===== src/rtl/select_scan_ctrl_pkg.sv =====
// Shared encodings for the mux select scanner: FSM state codes and settle-counter width.
package select_scan_ctrl_pkg;

   localparam logic [1:0] IdleEnc   = 2'd0;
   localparam logic [1:0] SettleEnc = 2'd1;
   localparam logic [1:0] SampleEnc = 2'd2;
   localparam logic [1:0] DoneEnc   = 2'd3;

   // Wide enough for SETTLE_CYCLES-1 up to 14.
   localparam int unsigned CntWidth = 4;

   typedef enum logic [1:0] {
      StIdle   = IdleEnc,
      StSettle = SettleEnc,
      StSample = SampleEnc,
      StDone   = DoneEnc
   } scan_state_e;

endpackage


===== src/rtl/select_scan_ctrl_scan_settle_counter.sv =====
// Loadable down-counter that saturates at zero and flags when it gets there.
module select_scan_ctrl_scan_settle_counter
   import select_scan_ctrl_pkg::*;
(
   input  logic                clk,
   input  logic                clear_bar,
   input  logic                load,
   input  logic [CntWidth-1:0] load_value,
   input  logic                dec,
   output logic [CntWidth-1:0] count,
   output logic                zero
);

   logic [CntWidth-1:0] count_q, count_d;

   always_comb begin
      count_d = count_q;
      if (load) begin
         count_d = load_value;
      end else if (dec && (count_q != '0)) begin
         count_d = count_q - CntWidth'(1);
      end
   end

   always_ff @(posedge clk) begin
      if (!clear_bar) begin
         count_q <= '0;
      end else begin
         count_q <= count_d;
      end
   end

   assign count = count_q;
   assign zero  = (count_q == '0);

endmodule


===== src/rtl/select_scan_ctrl.sv =====
// Walks a 74151-style mux through every data input, lets Y settle, and captures each bit into Q.
module select_scan_ctrl
   import select_scan_ctrl_pkg::*;
#(
   parameter int unsigned WIDTH_IN      = 5,
   parameter int unsigned SETTLE_CYCLES = 2,
   parameter int unsigned DELAY_RISE    = 0,
   parameter int unsigned DELAY_FALL    = 0,
   localparam int unsigned SelWidth     = (WIDTH_IN > 1) ? $clog2(WIDTH_IN) : 1
) (
   input  logic                Clk,
   input  logic                Clear_bar,
   input  logic                Start,
   input  logic                Y,
   output logic [SelWidth-1:0] Select,
   output logic                Enable_bar,
   output logic [WIDTH_IN-1:0] Q,
   output logic                Busy,
   output logic                Done
);

   localparam logic [SelWidth-1:0] SelLast    = SelWidth'(WIDTH_IN - 1);
   localparam logic [CntWidth-1:0] SettleLoad = CntWidth'(SETTLE_CYCLES - 1);

   scan_state_e         state_q, state_d;
   logic [SelWidth-1:0] sel_q, sel_d;
   logic [WIDTH_IN-1:0] q_q, q_d;
   logic                busy_q, busy_d;
   logic                done_q, done_d;
   logic                en_bar_q, en_bar_d;
   logic                cnt_load, cnt_dec, cnt_zero;
   logic [CntWidth-1:0] cnt_value;

   select_scan_ctrl_scan_settle_counter u_settle (
      .clk        (Clk),
      .clear_bar  (Clear_bar),
      .load       (cnt_load),
      .load_value (SettleLoad),
      .dec        (cnt_dec),
      .count      (cnt_value),
      .zero       (cnt_zero)
   );

   always_comb begin
      state_d  = state_q;
      sel_d    = sel_q;
      q_d      = q_q;
      cnt_load = 1'b0;
      cnt_dec  = 1'b0;
      unique case (state_q)
         StIdle: begin
            if (Start) begin
               state_d  = StSettle;
               sel_d    = '0;
               q_d      = '0;
               cnt_load = 1'b1;
            end
         end
         StSettle: begin
            if (cnt_zero) begin
               state_d = StSample;
            end else begin
               cnt_dec = 1'b1;
            end
         end
         StSample: begin
            for (int unsigned i = 0; i < WIDTH_IN; i++) begin
               if (sel_q == SelWidth'(i)) begin
                  q_d[i] = Y;
               end
            end
            // Stop on the last real input so unused select codes are never driven.
            if (sel_q == SelLast) begin
               state_d = StDone;
            end else begin
               sel_d    = sel_q + SelWidth'(1);
               cnt_load = 1'b1;
               state_d  = StSettle;
            end
         end
         StDone: begin
            state_d = StIdle;
         end
         default: begin
            state_d = StIdle;
         end
      endcase
   end

   // Output flags are registered from the next state so they change together with it.
   always_comb begin
      busy_d   = (state_d == StSettle) || (state_d == StSample);
      done_d   = (state_d == StDone);
      en_bar_d = !busy_d;
   end

   always_ff @(posedge Clk) begin
      if (!Clear_bar) begin
         state_q  <= StIdle;
         sel_q    <= '0;
         q_q      <= '0;
         busy_q   <= 1'b0;
         done_q   <= 1'b0;
         en_bar_q <= 1'b1;
      end else begin
         state_q  <= state_d;
         sel_q    <= sel_d;
         q_q      <= q_d;
         busy_q   <= busy_d;
         done_q   <= done_d;
         en_bar_q <= en_bar_d;
      end
   end

   // Rise/fall delays are timing annotations only; the implemented outputs are the flops above.
   if ((DELAY_RISE > 0) || (DELAY_FALL > 0)) begin : g_delay_annotated
   end

   logic unused_cnt;
   assign unused_cnt = ^cnt_value;

   assign Select     = sel_q;
   assign Enable_bar = en_bar_q;
   assign Q          = q_q;
   assign Busy       = busy_q;
   assign Done       = done_q;

endmodule


===== config.mk =====
export PLATFORM = ihp-sg13g2
export DESIGN_NAME = select_scan_ctrl
export DESIGN_NICKNAME = d
export VERILOG_FILES = /design/src/rtl/select_scan_ctrl_pkg.sv /design/src/rtl/select_scan_ctrl_scan_settle_counter.sv /design/src/rtl/select_scan_ctrl.sv
export SDC_FILE = /design/constraint.sdc
export NUM_CORES = 1
export LEC_CHECK = 0
export BUFFER_PORTS_ARGS = -buffer_cell sg13g2_buf_2
export CAP_MARGIN = 20
export CORE_AREA = 18 18 81 84
export DETAILED_ROUTE_END_ITERATION = 10
export DIE_AREA = 0 0 99 102
export GPL_TIMING_DRIVEN = 0
export PLACE_DENSITY_LB_ADDON = 0.12
export SETUP_SLACK_MARGIN = 0.15
export SYNTH_ARGS = -nofsm -noshare
export SYNTH_HDL_FRONTEND = slang
export SYNTH_SLANG_ARGS = --single-unit

===== constraint.sdc =====
create_clock -name Clk -period 0.8 [get_ports Clk]
set_input_delay 0.16 -clock Clk [delete_from_list [all_inputs] [get_ports Clk]]
set_output_delay 0.16 -clock Clk [all_outputs]
set_load 0.01 [all_outputs]

==> out/metrics.yaml, run 1 <==
run_status:
  outcome: "finished with violations"
  violations: "negative setup slack"
detailed_routing:
  antenna_left: 0
  routedWlPerCell_um: 18.4
  firstDrtPassIters: 4
  vias: 821
  drt_wl_total_um: 3030
  viasPerCell: 4.98
  drc: 0
  drtIter0Drc: 50
finish:
  insertedDiodeCount: 0
  stdcell_area_um2: 2400
  drive_gt1_share_pct: 33.3
  layout.cells.non_filler: 165
  area_growth_pct: 48.5
  final_nets: 168
hold_path:
  hold_end: "u_settle.count[3]$_SDFFE_PP0P_"
  worstHoldPathCells: 3
  min_path_type: "input port to flip-flop"
  holdCritStartpoint: "Clear_bar"
setup_path:
  reg2reg_to: "Select[2]$_SDFFE_PN0P_"
  path_max_fanout: 3
  r2r-start: "Select[2]$_SDFFE_PN0P_"
  cp.arrival_ps: 1000
  crit_type: "flip-flop to flip-flop"
  rrSetupSlack_ps: -100
  crit_path_start_kind: "flip-flop"
  rr_worst_depth: 6
  cp_data_required_time_ps: 900
  cp-end-kind: "flip-flop"
sta:
  finalHoldViolCount: 0
  setup_viol: 10
  hold_slack_ps: 122
  period_minus_slack_ps: 905
  fin_crit_sh_pct: 113
  relSlewSlack_pct: 93.3
  fmax_mhz: 1110
  worst_slew_pin_slew_ps: 169
  maxSlewViolCount: 0
  rsz0062_at_grt: "true"
  skew_ps: 17.6
  drv_fanout: 0
  fin_ws_ps: -105
global_routing:
  antenna_found_initial: 0
  grt_pass1_wl_um: 4940
  grt_usage_pct: 4.62
  grt_overflow: 0
  grt_pass1_vias: 838
  grt_max_degree: 9
logic_synthesis:
  ys_seq_area_share_pct: 51.5
  synth-seq-cells: 17
  synth.cell_area_um2: 1620
  syn-mean-instance-area_um2: 16.5
  yosysUniqueCellTypes: 25
  netlist_instances: 98
  ys_warn_count: 1
power:
  p_per_area_nw_per_um2: 725
  p_leak_uw: 0.118
  vdd_drop_max_v: 0.00506
  power.total_uw: 1740
cts:
  cts_max_level: 2
  cts_made_buffers: 5
  cts_hold_buf: 0
  clock_latency_ps: 200
  cts_max_path_buffers: 2
  clock-root-buffer: "buf_2"
  cts.sinks: 17
  clkTransAtPathRegs_ps: 70
  tritoncts: "built"
die:
  die-area_um2: 10100
  core_area_um2: 4010
  die_h_um: 102
  die_x_um: 99
  floorplan.initialDensity_pct: 40.3
  floorplan.rows: 17
  nWellTaps: 0
  ioPinCount: 15
flow_run:
  cap_violations: 0
placement:
  preCtsSetupSlack_ps: -145
  gp_congestion: 0.472
  dp_cells: 129
  postPlaceCellArea_um2: 1910
  dp_hpwl_um: 2000
  port_buffers: 13
[layout by cell type, fill, tap and decap left out]
cell and n:
nand2b_1 8, nor2_1 5, buf_1 21, buf_2 16
nor4_2 1, inv_4 2, nor2b_1 3, o21ai_1 10
or2_1 5, nand2_1 2, or4_1 1, or3_1 1
a221oi_1 1, nand3_1 5, dfrbpq_1 8, buf_8 12
tiehi 17, a21oi_1 2, nor2b_2 5, buf_16 1
a22oi_1 6, nor3_1 1, mux2_1 2, inv_1 12
nand2_2 2, dfrbpq_2 9, nand2b_2 2, nor3_2 2
a21oi_2 3
[synthesized netlist by cell type]
cell type | instances | share of area (%)
nand3_1 | 5 | 2.8
nor2b_1 | 6 | 3.4
nor2b_2 | 2 | 1.6
nor3_1 | 1 | 0.56
dfrbpq_1 | 17 | 52
a221oi_1 | 1 | 0.90
nor4_1 | 1 | 0.67
a22oi_1 | 6 | 4.0
a21oi_1 | 5 | 2.8
buf_4 | 1 | 0.90
or4_1 | 1 | 0.90
buf_8 | 1 | 1.5
nand2b_1 | 8 | 4.5
nand2b_2 | 2 | 1.8
nand2_2 | 1 | 0.67
nor2_1 | 5 | 2.2
inv_1 | 10 | 3.4
or3_1 | 1 | 0.79
or2_1 | 5 | 2.8
nand2_1 | 3 | 1.3
nor3_2 | 2 | 2.0
inv_4 | 1 | 0.67
o21ai_1 | 10 | 5.6
tiehi | 1 | 0.45
mux2_1 | 2 | 2.2
[flip-flops by register name (all words and copies together) (netlist names)]
register and count:
Done 1, Enable_bar 1, u_settle.count 4, Busy 1
state_q 2, Q 5, Select 3
[per-layer routing]
| metal | GRT usage [%] | wire length, um | up-vias |
|---|---|---|---|
| Metal1 | - | - | 458 |
| Metal2 | 11.7 | 1750 | 354 |
| Metal3 | 7.25 | 1240 | 9 |
| Metal4 | 0 | 49 | 0 |
| Metal5 | 0 | 0 | - |
[report_power, final]
group          switching (uW)  internal, uW
sequential               13.2          1170
clock                     208           136
combinational            96.6           114
[worst max-delay path, stage by stage, from the launching register on]
cell,delay [ps]
dfrbpq_2,200
nor2b_2,90
a221oi_1,160
buf_2,130
buf_1,70
nand3_1,60
nor2b_1,80
[cell type report]
| cell class | instances | area, um^2 |
|---|---|---|
| fill | 219 | 1610 |
| sequential | 17 | 849 |
| multi-input combinational | 67 | 715 |
| timing repair buffer | 43 | 533 |
| tie | 17 | 123 |
| inverter | 11 | 70.8 |
| buffer | 2 | 47.2 |
| clock buffer | 5 | 45.4 |
| clock inverter | 3 | 16.3 |
[through the flow]
step	utilization (%)	setup TNS (ps)
after floorplan	-	0
after global placement	47.1	-262
after detailed placement	47.5	-962
after CTS	54.8	-258
after global routing	59.9	-1490
final	59.9	-549
[what timing repair did]
action	CTS	global route
pin swaps	14	10
resized for setup	16	11
setup buffers	16	12
setup endpoints to repair	22	28
[cell families after synthesis]
kind of cell	count (synthesis)	share of synthesized area (%)
muxes	2	2.24
buffers and inverters	13	6.40
other	1	0.449
DFF	17	51.5
AOI/OAI and AO/OA	22	13.3
and+or+nand+nor	43	26.0
[how the worst max path moves through the flow]
stage / startpoint / endpoint / slack [ps]
floorplan: Select[2]$_SDFFE_PN0P_ / u_settle.count[1]$_SDFFE_PP0P_ / 20
global placement: Select[2]$_SDFFE_PN0P_ / u_settle.count[1]$_SDFFE_PP0P_ / -70
detailed placement: Clear_bar / Q[4]$_SDFFE_PN0P_ / -140
CTS: state_q[1]$_SDFF_PN0_ / u_settle.count[1]$_SDFFE_PP0P_ / -60
global route: state_q[1]$_SDFF_PN0_ / u_settle.count[2]$_SDFFE_PP0P_ / -160
finish: Select[2]$_SDFFE_PN0P_ / Select[2]$_SDFFE_PN0P_ / -100
(Power assumes the default switching activity.)
==> run 2: changes to the inputs <==
CORE_AREA = unset   (was 18 18 81 84)
CORE_UTILIZATION = 37   (was unset)
DIE_AREA = unset   (was 0 0 99 102)
==> run 2 against run 1 <==
Effect of this change:
- the flow still finishes with violations (negative setup slack)
- wire length decreased by 1.2%
- critical path type unchanged
- combinational power up 2%
- worst setup slack gained 13 ps
==> out/metrics.yaml, run 2 (synthesized netlist as in run 1, its figures left out) <==
cts:
  clock_latency_ps: 200
  cts_max_path_buffers: 2
  cts_max_level: 2
  cts_hold_buf: 0
  clkTransAtPathRegs_ps: 70
  cts_made_buffers: 5
  tritoncts: "built"
  clock-root-buffer: "buf_2"
  cts.sinks: 17
finish:
  insertedDiodeCount: 0
  nFillCells: 233
  stdcell_area_um2: 2330
  largest_reg_flops: 5
  drive_gt1_share_pct: 31.5
  layout_commonest_cell: "buf_1"
  final_nets: 165
  final_util_pct: 55.1
  most-common-layout-cells: "buf_1, tiehi, buf_2"
  area_growth_pct: 44.0
die:
  die-area_um2: 10200
  die_h_um: 101
  ioPinCount: 15
  floorplan.initialDensity_pct: 38.3
  die_x_um: 101
  floorplan.rows: 17
  core_area_um2: 4230
  nWellTaps: 0
sta:
  setup-tns-final_ps: -484
  drv_fanout: 0
  worst_slew_pin_slew_ps: 189
  setup_viol: 12
  period_minus_slack_ps: 892
  skew_ps: 16.8
  fin_crit_sh_pct: 111
  fmax_mhz: 1120
  fin_ws_ps: -91.8
  relSlewSlack_pct: 92.5
  rsz0062_at_grt: "true"
  maxSlewViolCount: 0
  finalHoldViolCount: 0
placement:
  preCtsSetupSlack_ps: -147
  postPlaceCellArea_um2: 1910
  dp_hpwl_um: 1910
  port_buffers: 13
  gp_congestion: 0.474
setup_path:
  path_max_fanout: 6
  rr_worst_depth: 5
  cp_data_required_time_ps: 870
  path_cells: "nor2b_2, a221oi_1, buf_2, nand2b_2, nor3_2"
  crit_path_start_kind: "flip-flop"
  cp-end-kind: "flip-flop"
  critPathMaxStageDelay_ps: 230
  cp_slowest_cell: "dfrbpq_2"
  cp.arrival_ps: 960
  crit_type: "flip-flop to flip-flop"
global_routing:
  antenna_found_initial: 0
  grt_pass1_vias: 806
  grt_usage_pct: 4.38
  grt_overflow: 0
  grt_pass1_wl_um: 4740
  grt_max_degree: 9
flow_run:
  cap_violations: 0
detailed_routing:
  drt_wl_total_um: 2990
  drtIter0Drc: 54
  drc: 0
  wl_metal4_um: 27
  firstDrtPassIters: 4
  routedWlPerCell_um: 18.5
  route.metal3.wl_um: 1250
  viasPerCell: 5.06
  wirelength_metal2_um: 1690
  vias: 819
  antenna_left: 0
power:
  vdd_drop_max_v: 0.00796
  p_per_area_nw_per_um2: 757
  p_leak_uw: 0.135
  power.total_uw: 1760
hold_path:
  worstHoldPathCells: 2
  min_path_type: "input port to flip-flop"
run_status:
  violations: "negative setup slack"
  outcome: "finished with violations"
[run 2: path summary, 6_finish.rpt]
kind | from | to | slack, ps
min reg2reg | Q[0]$_SDFFE_PN0P_ | Q[0]$_SDFFE_PN0P_ | 320
max | state_q[1]$_SDFF_PN0_ | u_settle.count[3]$_SDFFE_PP0P_ | -90
max reg2reg | state_q[1]$_SDFF_PN0_ | u_settle.count[3]$_SDFFE_PP0P_ | -90
min | Clear_bar | Enable_bar$_SDFF_PN1_ | 110
[run 2: area by class of cell]
type	instances	area (um^2)	share of cell area (%)
timing repair buffer	40	454	19.5
buffer	2	47.2	2.03
clock inverter	3	16.3	0.701
tie	17	123	5.30
clock buffer	5	45.4	1.95
sequential	17	849	36.5
inverter	11	79.8	3.43
multi-input combinational	67	713	30.6
[run 2: per-stage QoR]
step | cells | hold slack [ps]
6_report | 162 | 107
5_1_grt | 162 | 98.3
4_1_cts | 152 | 110
3_5_place_dp | 129 | 291
3_3_place_gp | 127 | 288
2_1_floorplan | 114 | 296
[run 2: metal layers]
layer / GRT usage (%) / share of wire [%] / vias to the layer above
Metal3: 6.84 / 42 / 14
Metal5: 0 / 0.67 / -
Metal4: 0 / 0.90 / 3
Metal1: - / - / 453
Metal2: 11.3 / 57 / 349
[run 2: worst max-delay path: cells and delay by family, from the launching register on]
kind	cells	cell delay (ps)
buffers and inverters	1	110
and+or+nand+nor	3	330
AOI/OAI and AO/OA	1	80
DFF	1	230
[run 2: repair_timing]
item	CTS	global route
resized for setup	12	10
pin swaps	10	5
endpoints found under the setup margin	22	27
setup buffers	15	10
[run 2: where the power goes]
| group | total (uW) | internal [uW] | switching (uW) |
|---|---|---|---|
| registers | 1190 | 1170 | 15.1 |
| clock network | 359 | 136 | 223 |
| logic | 215 | 116 | 98.8 |
==> run 3: changes to the inputs <==
clock period = 1.1 ns   (was 0.8 ns; I/O delays follow)
==> run 3 against run 2 <==
Effect of this change:
- the run now ends clean
- hold slack better by 89 ps
- wire length is 9.1% lower
- clock power fell by 30%
- total power down 31%
- sequential power down 28%
- via count is 11% lower
- cell count is 13% lower
- critical path type unchanged
- largest cell class unchanged
- largest power group unchanged
==> out/metrics.yaml, run 3 (synthesized netlist as in run 1, its figures left out) <==
run_status:
  outcome: "finished, final reports clean"
hold_path:
  worstHoldPathCells: 2
  min_path_type: "input port to flip-flop"
die:
  floorplan.rows: 17
  die_h_um: 101
  die_x_um: 101
  core_area_um2: 4230
  nWellTaps: 0
  ioPinCount: 15
  die-area_um2: 10200
  floorplan.initialDensity_pct: 38.3
detailed_routing:
  antenna_left: 0
  firstDrtPassIters: 4
  viasPerCell: 5.16
  routedWlPerCell_um: 19.3
  drtIter0Drc: 32
  vias: 727
  drt_wl_total_um: 2720
  drc: 0
power:
  p_leak_uw: 0.148
  vdd_drop_max_v: 0.00439
  p_per_area_nw_per_um2: 617
  power.total_uw: 1210
setup_path:
  critPathBufInv: 1
  crit_path_start_kind: "flip-flop"
  path_max_fanout: 6
  rrSetupSlack_ps: 180
  critPathMaxStageDelay_ps: 230
  cp_data_required_time_ps: 1170
  critical-path-top-delay-family: "simple AND/OR/NAND/NOR gates"
  cp-end-kind: "flip-flop"
  rr_worst_depth: 5
  crit_type: "flip-flop to flip-flop"
  path_cells: "nor2b_2, a221oi_1, buf_2, nand2b_2, nor3_2"
  cp.arrival_ps: 990
  cp_slowest_cell: "dfrbpq_2"
  worst-path-stages: 5
placement:
  gp_congestion: 0.474
  dp_hpwl_um: 1980
  port_buffers: 13
  postPlaceCellArea_um2: 1870
  dp_cells: 129
global_routing:
  grt_pass1_vias: 734
  grt_pass1_wl_um: 4280
  grt_usage_pct: 3.89
  antenna_found_initial: 0
  grt_max_degree: 9
  grt_overflow: 0
finish:
  area_growth_pct: 21.7
  layout_commonest_cell: "buf_2"
  drive_gt1_share_pct: 23.4
  largest_reg_flops: 5
  most-common-layout-cells: "buf_2, tiehi, dfrbpq_1"
  final_nets: 144
  layout.cells.non_filler: 141
  nFillCells: 267
  insertedDiodeCount: 0
  stdcell_area_um2: 1970
sta:
  setup_viol: 0
  rsz0062_at_grt: "false"
  worst_slew_pin_slew_ps: 206
  drv_fanout: 0
  fin_crit_sh_pct: 83.9
  skew_ps: 15.1
  period_minus_slack_ps: 923
  relSlewSlack_pct: 91.8
  setup-tns-final_ps: 0
  hold_slack_ps: 196
  finalHoldViolCount: 0
  fmax_mhz: 1080
  maxSlewViolCount: 0
cts:
  clock_latency_ps: 200
  clkTransAtPathRegs_ps: 70
  cts_max_path_buffers: 2
  tritoncts: "built"
  cts_made_buffers: 5
  cts.sinks: 17
  cts_max_level: 2
  clock-root-buffer: "buf_2"
flow_run:
  cap_violations: 0
[run 3: final timing paths]
check,start,endpoint
max,Select[2]$_SDFFE_PN0P_,u_settle.count[3]$_SDFFE_PP0P_
min,Clear_bar,Enable_bar$_SDFF_PN1_
max reg2reg,Select[2]$_SDFFE_PN0P_,u_settle.count[3]$_SDFFE_PP0P_
min reg2reg,Q[1]$_SDFFE_PN0P_,Q[1]$_SDFFE_PN0P_
[run 3: where the power goes]
| part | total [uW] | switching [uW] | internal [uW] |
|---|---|---|---|
| Clock | 251 | 152 | 98.7 |
| Combinational | 105 | 57.6 | 47.2 |
| Sequential | 858 | 9.13 | 849 |
| Total | 1210 | 219 | 995 |
[run 3: cell type report]
cell class / count / area [um^2] / area share, %
Buffer: 2 / 38.1 / 1.94
Clock buffer: 5 / 45.4 / 2.31
Clock inverter: 3 / 16.3 / 0.830
Inverter: 11 / 65.3 / 3.32
Multi-Input combinational cell: 67 / 677 / 34.4
Sequential cell: 17 / 836 / 42.5
Tie cell: 17 / 123 / 6.27
Timing Repair Buffer: 19 / 165 / 8.39
[run 3: metal layers]
metal | vias up | global-route usage [%] | wire length, um
Metal1 | 412 | - | -
Metal2 | 308 | 9.55 | 1490
Metal3 | 7 | 6.43 | 1220
Metal4 | 0 | 0 | 16
Metal5 | - | 0 | 0
[run 3: worst register-to-register path: stages, from the launching register on]
cell	delay (ps)
dfrbpq_2	230
nor2b_2	150
a221oi_1	90
buf_2	100
nand2b_2	130
nor3_2	80
[run 3: repair_timing]
action	4_1_cts	5_1_grt
resized for setup	1	3
hold buffers	0	0
pin swaps	0	2
cloned	0	0
setup buffers	0	4
endpoints found under the setup margin	3	12
[run 3: per-stage QoR]
stage,setup slack [ps],util [%]
finish,177,46.5
global route,111,46.5
CTS,151,45.6
detailed placement,64.9,44.1
global placement,180,43.8
floorplan,279,-
